[config.mk]
export PLATFORM = ihp-sg13g2
export DESIGN_NAME = bus_slave_responder
export DESIGN_NICKNAME = d
export VERILOG_FILES = /design/src/rtl/bus_slave_responder.sv
export SDC_FILE = /design/constraint.sdc
export NUM_CORES = 1
export LEC_CHECK = 0
export BUFFER_PORTS_ARGS = -buffer_cell sg13g2_buf_4
export CORE_MARGIN = 24
export CORE_UTILIZATION = 55
export CTS_CLUSTER_DIAMETER = 100
export DETAILED_ROUTE_END_ITERATION = 12
export PLACE_DENSITY = 0.75
export SLEW_MARGIN = 10
export SYNTH_ARGS = -nofsm -noshare
export SYNTH_HDL_FRONTEND = slang
export SYNTH_SLANG_ARGS = --single-unit
[constraint.sdc]
create_clock -name clk -period 1.55 [get_ports clk]
set_input_delay 0 -clock clk [delete_from_list [all_inputs] [get_ports clk]]
set_output_delay 0 -clock clk [all_outputs]
set_load 0.02 [all_outputs]
[src/rtl/bus_slave_responder.sv]
// ============================================================================
// Module   : bus_slave_responder
// Purpose  : AZPR bus slave endpoint with a scratchpad memory and programmable
//            wait states. Optional macro BUS_SLAVE_ADDR_CHECK_EN flags accesses
//            with non-zero upper address bits as out of range.
// Revision : 1.0 - initial release
// ============================================================================
`default_nettype none

module bus_slave_responder #(
    parameter int DEPTH       = 16,
    parameter int IDX_W       = 4,
    parameter int WAIT_CYCLES = 1
) (
    input  logic        clk,
    input  logic        reset,
    input  logic        cs_n,
    input  logic        as_n,
    input  logic        rw,
    input  logic [29:0] addr,
    input  logic [31:0] wr_data,
    output logic [31:0] rd_data,
    output logic        rdy_n
);

    typedef enum logic [1:0] {
        S_IDLE  = 2'd0,
        S_WAIT  = 2'd1,
        S_READY = 2'd2
    } state_t;

    localparam logic [3:0]  c_wait_load = (WAIT_CYCLES > 0) ? 4'(WAIT_CYCLES - 1) : 4'd0;
    localparam logic [31:0] c_oor_data  = 32'hDEAD_BEEF;

    state_t           r_state;
    state_t           w_next;
    logic [IDX_W-1:0] r_idx;
    logic             r_rw;
    logic [3:0]       r_cnt;
    logic [31:0]      r_mem [DEPTH];

    logic             w_accept;
    logic [IDX_W-1:0] w_idx;
    logic             w_in_range;
    logic [31:0]      w_rd_word;

    assign w_accept = (r_state == S_IDLE) && !cs_n && !as_n;
    assign w_idx    = addr[IDX_W-1:0];

`ifdef BUS_SLAVE_ADDR_CHECK_EN
    logic r_oor;

    assign w_in_range = (addr[29:IDX_W] == '0);

    always_ff @(posedge clk or negedge reset) begin
        if (!reset) begin
            r_oor <= 1'b0;
        end else if (w_accept) begin
            r_oor <= !w_in_range;
        end
    end

    assign w_rd_word = r_oor ? c_oor_data : r_mem[r_idx];
`else
    // Upper address bits alias onto the scratchpad modulo DEPTH.
    assign w_in_range = 1'b1;
    assign w_rd_word  = r_mem[r_idx];
`endif

    always_ff @(posedge clk or negedge reset) begin
        if (!reset) begin
            r_state <= S_IDLE;
            r_idx   <= '0;
            r_rw    <= 1'b0;
            r_cnt   <= 4'd0;
        end else begin
            r_state <= w_next;
            if (w_accept) begin
                r_idx <= w_idx;
                r_rw  <= rw;
                r_cnt <= c_wait_load;
            end else if ((r_state == S_WAIT) && (r_cnt != 4'd0)) begin
                r_cnt <= r_cnt - 4'd1;
            end
        end
    end

    // Writes commit on the accept edge so a read in READY sees fresh data.
    always_ff @(posedge clk or negedge reset) begin
        if (!reset) begin
            for (int i = 0; i < DEPTH; i++) begin
                r_mem[i] <= '0;
            end
        end else if (w_accept && !rw && w_in_range) begin
            r_mem[w_idx] <= wr_data;
        end
    end

    always_comb begin
        w_next  = r_state;
        rdy_n   = 1'b1;
        rd_data = '0;
        case (r_state)
            S_IDLE: begin
                if (w_accept) begin
                    w_next = (WAIT_CYCLES > 0) ? S_WAIT : S_READY;
                end
            end
            S_WAIT: begin
                if (r_cnt == 4'd0) begin
                    w_next = S_READY;
                end
            end
            S_READY: begin
                rdy_n  = 1'b0;
                w_next = S_IDLE;
                // Zero outside the ready cycle keeps OR-based slave muxing safe.
                if (r_rw) begin
                    rd_data = w_rd_word;
                end
            end
            default: begin
                w_next = S_IDLE;
            end
        endcase
    end

endmodule

`default_nettype wire

Yosys cells after proc, flatten, opt, wreduce, memory -nomap -nowiden. Cells that the tools add are included.

Memories kept: 0. Output and inout port bits: 33. Memory bits (writable): 0. Word-level logic and storage cells: 57. Input port bits: 67. Bits in latches: 0. Flip-flop bits (word level): 523. Memory bits (read-only): 0.

$mul: 0. Shifts and indexed selects: 0. Add/subtract/negate cells: 1. $lt $le $gt $ge: 3. Multiplexer cells: 14. Equality and inequality tests: 4. Div/mod/pow operators: 0. Reductions and logical operators: 13. Bitwise gates (word level): 2.

Operators by type and width (number): $bwmux W512 (1); $mux W32 (5); $bmux W32 S4 (1); $demux W32 S4 (1); $ge A5 B5 Y1 const B (2); $not A4 Y5 (2); $mux W4 (2); $logic_and A1 B1 Y1 (5); $lt A5 B1 Y1 const B (1); $logic_not A4 Y1 (1); $mux W2 (2); $pmux W2 S2 (1); $reduce_bool A4 Y1 (1); $sub A4 B1 Y4 const B (1); $logic_not A1 Y1 (3); $eq A2 B1 Y1 const B (1); $eq A2 B2 Y1 const B (1); $logic_not A2 Y1 (1); $ne A2 B1 Y1 const B (1); $ne A2 B2 Y1 const B (1); $reduce_and A2 Y1 (1); $reduce_bool A2 Y1 (1); $mux W1 (1).

Longest topological paths before layout. Gate-level depths: netlist (run 1).

Depth in word-level cells: 6. Mapped depth: 8. Mapped depth without buffers: 4.

Least setup slack after synthesis (run 1). OpenSTA, ideal clock, no wires.

Path type: register -> register. Start: register r_state[0]. End: register r_mem[482] in the netlist's numbering. Arrival time: 1025 ps. Data required time: 1428 ps. Library setup time: 122 ps. Clock period less this slack: 1148 ps. Buffers on the path: 4. Setup slack: 402 ps. Stages on the path, launching flop included: 9. Cell sequence: dfrbpq_1 -> buf_4 -> nor4_2 -> nand3_1 -> buf_4 -> nor4_2 -> buf_4 -> buf_8 -> mux2_1.

Cells in the longest elaborated chain, start to end: 4.

Ends and longest elaborated chain: from (decl) (RTL line 35) `state_t r_state;`; from (signal assigned) (RTL line 77) `r_state <= w_next;`; $logic_not A2 Y1 (RTL line 47) `assign w_accept = (r_state == S_IDLE) && !cs_n && !as_n;`; $logic_and A1 B1 Y1 (2 in series) (RTL line 47); $logic_and A1 B1 Y1 (RTL line 94) `end else if (w_accept && !rw && w_in_range) begin`; to (signal, indexed assignment) (RTL line 95) `r_mem[w_idx] <= wr_data;`; to (decl) (RTL line 40) `logic [31:0] r_mem [DEPTH];`.

No other way between the ends. A chain may end at the register's enable or synchronous reset.

Final worst setup path (run 1).
Start: register r_idx[2]. End: output port rd_data[11].

Cells in the longest elaborated chain, start to end: 6.

Ends and longest elaborated chain: from (decl) (RTL line 37) `logic [IDX_W-1:0] r_idx;`; from (signal assigned) (RTL line 79) `r_idx <= w_idx;`; $not A4 Y5 (implied by the code) (RTL line 67) `assign w_rd_word = r_mem[r_idx];`; $bmux W32 S4 (RTL line 67); $mux W32 (implied by the code) (2 in series) (RTL line 67); $mux W32 (RTL line 118) `if (r_rw) begin`; $mux W32 (RTL line 103) `case (r_state)`; to (decl) (RTL line 22) `output logic [31:0] rd_data,`.

No other way between the ends. The select of a mux whose other input is x is not followed.

==> flow_metrics.env, run 1 <==
export IMPL_finalClockSkew_ns=0.00426
export IMPL_vias=14100
export IMPL_synth_seq_cells=523
export IMPL_finalSetupTns_ns=0
export IMPL_switchingPower_w=0.00655
export IMPL_drtPass1Iterations=4
export IMPL_setup_viol=0
export IMPL_relSlewSlack_pct=85.6
export IMPL_clk_latency_ns=0.32
export IMPL_maxCapViolCount=0
export IMPL_use_metal2_pct=23.2
export IMPL_status="finished with violations"
export IMPL_syn_inst=1529
export IMPL_pwr_share_clk_pct=33.4
export IMPL_power_internal_w=0.0334
export IMPL_synth_distinct_cells=25
export IMPL_violations="max-fanout violations"
export IMPL_num_io_pins=100
export IMPL_gp_congestion=0.466
export IMPL_holdWs_ns=0.0642
export IMPL_final_cell_mix="dfrbpq_1 (519), mux2_1 (517), buf_1 (219)"
export IMPL_cts_tree="done"
export IMPL_crit_required_ns=1.55
export IMPL_dieArea_mm2=0.109
export IMPL_min_period_ns=1.53
export IMPL_grt_usage_pct=9.63
export IMPL_numCtsBuffers=83
export IMPL_syn_nets=1596
export IMPL_nNetsFinal=1998
export IMPL_dp_cells=1780
export IMPL_instances_no_fill=1945
export IMPL_top_usage_layer="Metal2"
export IMPL_routed_wl_metal3_um=36600
export IMPL_avgRoutedWirePerCell_um=41.7
export IMPL_multi_input_area_mm2=0.0160
export IMPL_hold_path_class="in -> reg"
export IMPL_switching_share_pct=16.4
export IMPL_seqCellArea_mm2=0.0256
export IMPL_leakagePower_nw=2100
export IMPL_drtIter0Drc=716
export IMPL_area_delta_synth_final_pct=20.4
export IMPL_nWellTaps=0
export IMPL_critPathLaunchType="register"
export IMPL_finalCritPeriodShare_pct=98.7
export IMPL_powerDensity_mw_per_mm2=759
export IMPL_initial_core_util_pct=56.3
export IMPL_tightest_slew_ns=0.361
export IMPL_combPwrFrac_pct=12.5
export IMPL_die_x_um=330
export IMPL_rsz0062_at_grt="true"
export IMPL_power_frac_seq_pct=54.1
export IMPL_avgSynthCellArea_um2=28.6
export IMPL_gr_usage_metal3_pct=16.0
export IMPL_port_buffers=73
export IMPL_grt_max_degree=17
export IMPL_ys_warn_count=1
export IMPL_dp_hpwl_um=57400
export IMPL_antenna_found_initial=0
export IMPL_fmax_ghz=0.654
export IMPL_path_max_fanout=8
export IMPL_wl_metal4_um=1150
export IMPL_cp_arrival_ns=1.53
export IMPL_synth_seq_area_share_pct=58.6
export IMPL_postPlaceCellArea_mm2=0.0465
export IMPL_final_common_cell="dfrbpq_1"
export IMPL_hold_viol=0
export IMPL_vias_per_cell=7.24
export IMPL_critPathKind="reg -> out"
export IMPL_clk_pin_slew_ns=0.03
export IMPL_clk_path_buf_depth=3
export IMPL_antenna_cells=0
export IMPL_clock_sinks=523
export IMPL_grt_overflow_total=0
export IMPL_cts_root_buf="buf_16"
export IMPL_stdcell_area_mm2=0.0527
export IMPL_metal2_length_um=43400
export IMPL_end_kind="primary output"
export IMPL_placementRows=73
export IMPL_syn_area_mm2=0.0437
export IMPL_remaining_drc_errors=0
export IMPL_grt_util_metal4_pct=0
export IMPL_drive_gt1_share_pct=19.6
export IMPL_nFillCells=2996
export IMPL_utilization_pct=67.8
export IMPL_grt_pass1_vias=15700
export IMPL_wirelength_um=81100
export IMPL_finalMaxSlewViolations=0
export IMPL_peakVddDrop_v=0.0241
export IMPL_htreeDepth=4
export IMPL_fanout_violations=1
export IMPL_core_mm2=0.0777
export IMPL_grt_pass1_wl_um=122000
export IMPL_die_h_um=330
export IMPL_ant_nets=0
## synth_stat cells
cell	count	area share, %
nand2b_1	5	0.10
dfrbpq_1	523	59
nand2_1	33	0.55
nor2b_1	4	0.083
nor3_1	5	0.10
or3_1	2	0.058
buf_8	33	1.8
nand3b_1	2	0.058
mux4_1	128	11
and2_1	6	0.12
o21ai_1	14	0.29
buf_2	28	0.58
a22oi_1	53	1.3
inv_1	8	0.10
buf_4	34	1.1
nor3_2	6	0.22
nor4_2	3	0.15
buf_1	92	1.5
nand3_1	5	0.10
nor4_1	1	0.025
mux2_1	517	21
nor2_1	12	0.20
a21oi_1	12	0.25
or4_1	2	0.066
or2_1	1	0.021
## cell families (layout without fill, tap and decap cells)
logic type / after synthesis / in the layout / share of synthesized area, %
AND/OR/NAND/NOR: 87 / 87 / 1.87
flip-flops: 523 / 523 / 58.6
buffers and inverters: 195 / 611 / 5.11
multiplexers: 645 / 645 / 32.6
AO/OA/AOI/OAI: 79 / 79 / 1.85
## metal layers
layer   part of all wire, %  vias to the layer above
Metal5                    0                        -
Metal4                  1.4                        0
Metal3                   45                      167
Metal2                   53                     6886
Metal1                    -                     7035
## critical path, stage by stage, from the launching register on
cell and delay [ns]:
dfrbpq_2 0.21, buf_16 0.09, buf_16 0.08, buf_1 0.08, mux4_1 0.23, a21oi_2 0.08, o21ai_1 0.25, buf_4 0.19
## final cells by class
type                       instances  share of cell area (%)
inverter                           8                  0.0896
clock inverter                     1                  0.0138
timing repair buffer             504                    12.5
clock buffer                      98                    8.40
multi-input combinational        811                    30.3
sequential                       523                    48.7
## power by group through the flow
stage | clock network (W) | registers [W] | logic [W]
detailed placement | 0 | 0.0217 | 0.00462
global placement | 0 | 0.0217 | 0.00454
global route | 0.0139 | 0.0218 | 0.00525
floorplan | 0 | 0.0215 | 0.00364
CTS | 0.0134 | 0.0216 | 0.00481
finish | 0.0133 | 0.0216 | 0.00499
## registers in the layout, indices dropped and copies added, names as in the netlist
name     flops
r_rw         1
r_cnt        4
r_mem      512
r_state      2
r_idx        4
## repair_timing
item | 4_1_cts | 5_1_grt
resized for setup | 58 | 79
hold buffers | 38 | 0
pin swaps | 5 | 21
hold endpoints to repair | 213 | 0
setup buffers | 7 | 22
endpoints found under the setup margin | 41 | 149
## worst paths after layout
path | slack (ns) | to | depth (start not counted) | from
worst max-delay path | 0.02 | rd_data[11] | 7 | r_idx[2]$_DFFE_PN0P_
worst min-delay path | 0.06 | r_idx[2]$_DFFE_PN0P_ | 3 | cs_n
worst max register to register | 0.08 | r_mem[324]$_DFFE_PN0P_ | 7 | r_state[0]$_DFFE_PN0P_
worst min register to register | 0.31 | r_mem[239]$_DFFE_PN0P_ | 1 | r_mem[239]$_DFFE_PN0P_
max in group asynchronous | 0.49 | r_mem[421]$_DFFE_PN0P_ | 6 | reset
min in group asynchronous | 0.32 | r_mem[484]$_DFFE_PN0P_ | 2 | reset
## metrics by stage
step / setup WS (ns) / power, W
after floorplan: 0.402 / 0.0251
after global placement: -0.000812 / 0.0262
after detailed placement: -0.00484 / 0.0264
after CTS: -0.0163 / 0.0398
after global routing: -0.0864 / 0.0409
final: 0.0199 / 0.0400
(Power assumes the default switching activity.)
==> run 2, diff against run 1 <==
MAX_ROUTING_LAYER = Metal4   (was not set)
clock period = 1.9 ns   (was 1.55 ns; I/O delays follow)
==> run 2 against run 1 <==
  * The run still ends with max-fanout violations unresolved
  * Critical path type unchanged
  * Flip-flop and latch count is the same
  * Combinational power shrank 24%
  * First-iteration DRC count shrank 6.1%
==> flow_metrics.env, run 2 (synthesis gave the netlist of run 1 again) <==
export IMPL_status="finished with violations"
export IMPL_violations="max-fanout violations"
export IMPL_metal2_length_um=42100
export IMPL_grt_max_degree=17
export IMPL_critPathKind="reg -> out"
export IMPL_crit_required_ns=1.90
export IMPL_top_register="r_mem"
export IMPL_wirelength_um=79800
export IMPL_clock_sinks=523
export IMPL_die_h_um=330
export IMPL_nNetsFinal=1938
export IMPL_remaining_drc_errors=0
export IMPL_final_common_cell="dfrbpq_1"
export IMPL_numCtsBuffers=83
export IMPL_antenna_cells=0
export IMPL_grt_pass1_wl_um=121000
export IMPL_nFillCells=3214
export IMPL_routed_wl_metal3_um=36600
export IMPL_dp_hpwl_um=56900
export IMPL_power_w=0.0324
export IMPL_critPathLaunchType="register"
export IMPL_antenna_found_initial=0
export IMPL_dieArea_mm2=0.109
export IMPL_finalMaxSlewViolations=0
export IMPL_cts_tree="done"
export IMPL_leakagePower_nw=2160
export IMPL_setup_viol=0
export IMPL_drtIter0Drc=672
export IMPL_nWellTaps=0
export IMPL_final_cell_mix="dfrbpq_1 (521), mux2_1 (517), buf_1 (228)"
export IMPL_num_io_pins=100
export IMPL_drive_gt1_share_pct=15.3
export IMPL_hold_viol=0
export IMPL_tightest_slew_ns=0.338
export IMPL_finalCritPeriodShare_pct=90.7
export IMPL_placementRows=73
export IMPL_die_x_um=330
export IMPL_peakVddDrop_v=0.00856
export IMPL_vias=13900
export IMPL_area_delta_synth_final_pct=15.6
export IMPL_cts_root_buf="buf_16"
export IMPL_maxCapViolCount=0
export IMPL_finalClockSkew_ns=0.00871
export IMPL_vias_per_cell=7.39
export IMPL_fmax_ghz=0.580
export IMPL_wl_metal4_um=1010
export IMPL_initial_core_util_pct=56.3
export IMPL_clk_latency_ns=0.32
export IMPL_grt_overflow_total=0
export IMPL_htreeDepth=4
export IMPL_clk_path_buf_depth=3
export IMPL_ant_nets=0
export IMPL_avgRoutedWirePerCell_um=42.3
export IMPL_drtPass1Iterations=4
export IMPL_fanout_violations=1
export IMPL_core_mm2=0.0777
export IMPL_grt_usage_pct=13.2
export IMPL_rsz0062_at_grt="false"
export IMPL_grt_pass1_vias=15400
export IMPL_clk_pin_slew_ns=0.02
export IMPL_hold_path_class="in -> reg"
export IMPL_largest_reg_flops=512
export IMPL_port_buffers=73
export IMPL_powerDensity_mw_per_mm2=640
export IMPL_path_max_fanout=6
export IMPL_finalSetupTns_ns=0
export IMPL_min_period_ns=1.72
export IMPL_top_regs="r_mem (512), r_cnt (4), r_idx (4)"
export IMPL_gp_congestion=0.568
export IMPL_end_kind="primary output"
export IMPL_relSlewSlack_pct=86.5
export IMPL_cp_arrival_ns=1.72
==> run 2: final timing paths <==
| check | slack [ns] | depth (start not counted) | end | startpoint |
|---|---|---|---|---|
| worst max register to register | 0.29 | 7 | r_mem[39]$_DFFE_PN0P_ | r_state[0]$_DFFE_PN0P_ |
| worst min register to register | 0.31 | 1 | r_mem[475]$_DFFE_PN0P_ | r_mem[475]$_DFFE_PN0P_ |
| worst min-delay path | 0.05 | 3 | r_mem[207]$_DFFE_PN0P_ | wr_data[15] |
| min in group asynchronous | 0.08 | 2 | r_mem[170]$_DFFE_PN0P_ | reset |
| worst max-delay path | 0.18 | 8 | rd_data[15] | r_state[0]$_DFFE_PN0P_ |
| max in group asynchronous | 1.19 | 4 | r_mem[442]$_DFFE_PN0P_ | reset |
==> run 2: critical path: stages (launching register included) <==
cell	delay [ns]
dfrbpq_1	0.21
nand3b_1	0.12
buf_1	0.19
nor3_2	0.23
buf_2	0.22
buf_2	0.17
a22oi_1	0.09
nand2_1	0.06
buf_4	0.11
==> run 2: layer usage <==
metal	up-vias	GRT usage (%)	part of all wire, %
Metal3	156	15.7	46
Metal5	-	-	0
Metal4	0	0	1.3
Metal1	6902	-	-
Metal2	6865	23.1	53
==> run 2: per-stage QoR <==
stage | cell area [µm²] | hold slack (ns) | instances | setup WS (ns) | utilization [%]
floorplan | 43700 | 0.0970 | 1529 | 0.752 | -
global placement | 45400 | 0.197 | 1746 | 0.362 | 58.5
detailed placement | 45400 | 0.199 | 1746 | 0.302 | 58.5
CTS | 50500 | 0.00735 | 1882 | -0.00528 | 65.0
global route | 50600 | 0.0361 | 1884 | 0.00543 | 65.0
finish | 50600 | 0.0539 | 1884 | 0.176 | 65.0
==> run 2: power breakdown <==
group / switching (W) / internal (W)
clock: 0.00344 / 0.00748
combinational: 0.00126 / 0.00252
sequential: 0.000580 / 0.0171
total: 0.00528 / 0.0271
==> run 2: layout make-up <==
cell class	instances	area, µm²	share of cell area [%]
sequential	523	25600	50.7
multi-input combinational	811	15900	31.4
timing repair buffer	444	4560	9.01
clock buffer	98	4450	8.79
inverter	8	43.5	0.0861
==> run 2: repair_timing <==
item,in CTS,in global routing
resized for setup,1,13
setup buffers,0,2
hold endpoints to repair,187,0
cloned,0,0
pin swaps,0,1
hold buffers,38,0
setup endpoints to repair,4,30
==> run 3, diff against run 2 <==
PLACE_DENSITY = 0.81   (was 0.75)
==> run 3 against run 2 <==
  * The run still ends with max-fanout violations unresolved
  * Utilization is essentially flat
  * Cell area barely moved
  * Register-to-register slack got worse by 0.13 ns
  * First-iteration DRC count is 9.8% lower
  * Global-route usage barely moved
  * Clock power is essentially flat
  * Critical path depth decreased by 3
  * Clock skew about the same
  * Maximum frequency shrank 1.2%
  * Die area unchanged
  * Sequential share of layout area about the same
  * Critical endpoint is now r_mem[95]$_DFFE_PN0P_
  * Largest power group unchanged
==> flow_metrics.env, run 3 (synthesis gave the netlist of run 1 again) <==
export IMPL_peakVddDrop_v=0.00607
export IMPL_final_common_cell="dfrbpq_1"
export IMPL_clk_latency_ns=0.32
export IMPL_path_cells="nor4_2 > nand3_1 > nor3_2 > buf_1 > mux2_1"
export IMPL_initial_core_util_pct=56.3
export IMPL_grt_usage_pct=13.1
export IMPL_drtPass1Iterations=5
export IMPL_antenna_cells=0
export IMPL_fmax_ghz=0.573
export IMPL_gp_congestion=0.577
export IMPL_numCtsBuffers=84
export IMPL_crit_slowest_cell="nor3_2"
export IMPL_setup_viol=0
export IMPL_drive_gt1_share_pct=14.7
export IMPL_crit_family="simple AND/OR/NAND/NOR gates"
export IMPL_avgRoutedWirePerCell_um=42.4
export IMPL_finalClockSkew_ns=0.00916
export IMPL_clock_sinks=523
export IMPL_grt_pass1_wl_um=121000
export IMPL_num_io_pins=100
export IMPL_clk_path_buf_depth=3
export IMPL_min_period_ns=1.74
export IMPL_cts_tree="done"
export IMPL_core_mm2=0.0777
export IMPL_cp_arrival_ns=1.94
export IMPL_grt_pass1_vias=15500
export IMPL_nFillCells=3120
export IMPL_timing_critical_path_buf_inv=1
export IMPL_finalCritPeriodShare_pct=91.8
export IMPL_relSlewSlack_pct=81.3
export IMPL_nNetsFinal=1940
export IMPL_critPathKind="reg -> reg"
export IMPL_ant_nets=0
export IMPL_finalMaxSlewViolations=0
export IMPL_violations="max-fanout violations"
export IMPL_remaining_drc_errors=0
export IMPL_hold_path_class="in -> reg"
export IMPL_top_register="r_mem"
export IMPL_cts_root_buf="buf_16"
export IMPL_area_delta_synth_final_pct=15.6
export IMPL_hold_viol=0
export IMPL_clk_pin_slew_ns=0.02
export IMPL_power_w=0.0325
export IMPL_wirelength_um=80000
export IMPL_placementRows=73
export IMPL_rsz0062_at_grt="false"
export IMPL_maxCapViolCount=0
export IMPL_grt_overflow_total=0
export IMPL_vias=14100
export IMPL_path_max_fanout=6
export IMPL_die_h_um=330
export IMPL_crit_required_ns=2.10
export IMPL_dieArea_mm2=0.109
export IMPL_leakagePower_nw=2170
export IMPL_port_buffers=73
export IMPL_fanout_violations=1
export IMPL_cpPeakStageDelay_ns=0.37
export IMPL_finalSetupTns_ns=0
export IMPL_drtIter0Drc=606
export IMPL_status="finished with violations"
export IMPL_top_regs="r_mem (512), r_cnt (4), r_idx (4)"
export IMPL_dp_hpwl_um=56400
export IMPL_grt_max_degree=17
export IMPL_antenna_found_initial=0
export IMPL_vias_per_cell=7.48
export IMPL_end_kind="register"
export IMPL_largest_reg_flops=512
export IMPL_powerDensity_mw_per_mm2=642
export IMPL_nWellTaps=0
export IMPL_tightest_slew_ns=0.470
export IMPL_final_cell_mix="dfrbpq_1 (522), mux2_1 (517), buf_1 (243)"
export IMPL_htreeDepth=4
export IMPL_die_x_um=330
export IMPL_critPathLaunchType="register"
run 3: area by class of cell:
cell class                 instances  area [µm²]  area share (%)
sequential                       523       25600            50.7
multi-input combinational        811       15900            31.4
timing repair buffer             445        4520            8.94
clock buffer                      99        4490            8.88
inverter                           8        43.5          0.0861
clock inverter                     1        5.44          0.0108
run 3: where the power goes:
part           internal [W]  switching, W
combinational       0.00253       0.00129
clock               0.00755       0.00344
sequential           0.0171      0.000593
run 3: routing by layer:
| metal | wire length (µm) | GRT usage, % |
|---|---|---|
| Metal2 | 43400 | 23.6 |
| Metal3 | 35200 | 15.1 |
| Metal4 | 1340 | 0.153 |
| Metal5 | 0 | - |
run 3: metrics by stage:
step	cells	instance area (µm²)	utilization, %	hold slack, ns	setup WS, ns
after floorplan	1529	43700	-	0.0970	0.752
after global placement	1751	45500	58.5	0.182	0.217
after detailed placement	1752	45500	58.5	0.186	0.191
after CTS	1885	50500	65.0	0.00924	0.0573
after global routing	1887	50600	65.0	0.0200	0.00240
final	1887	50600	65.0	0.0451	0.156
run 3: timing repair:
action,4_1_cts,5_1_grt
hold buffers,33,0
resized for setup,0,6
setup endpoints to repair,0,19
setup buffers,0,2
hold endpoints to repair,149,0
run 3: final timing paths:
kind | start | end | slack [ns] | cells past startpoint
setup / recovery | r_state[0]$_DFFE_PN0P_ | r_mem[95]$_DFFE_PN0P_ | 0.16 | 5
max in group asynchronous | reset | r_mem[288]$_DFFE_PN0P_ | 1.02 | 6
min in group asynchronous | reset | r_mem[42]$_DFFE_PN0P_ | 0.08 | 2
hold reg to reg | r_mem[393]$_DFFE_PN0P_ | r_mem[393]$_DFFE_PN0P_ | 0.31 | 1
hold / removal | wr_data[27] | r_mem[411]$_DFFE_PN0P_ | 0.05 | 3
setup reg to reg | r_state[0]$_DFFE_PN0P_ | r_mem[95]$_DFFE_PN0P_ | 0.16 | 5
run 3: worst reg2reg max path, stage delays in order (launching register included):
cell,delay (ns)
dfrbpq_1,0.21
nor4_2,0.16
nand3_1,0.36
nor3_2,0.38
buf_1,0.30
mux2_1,0.22
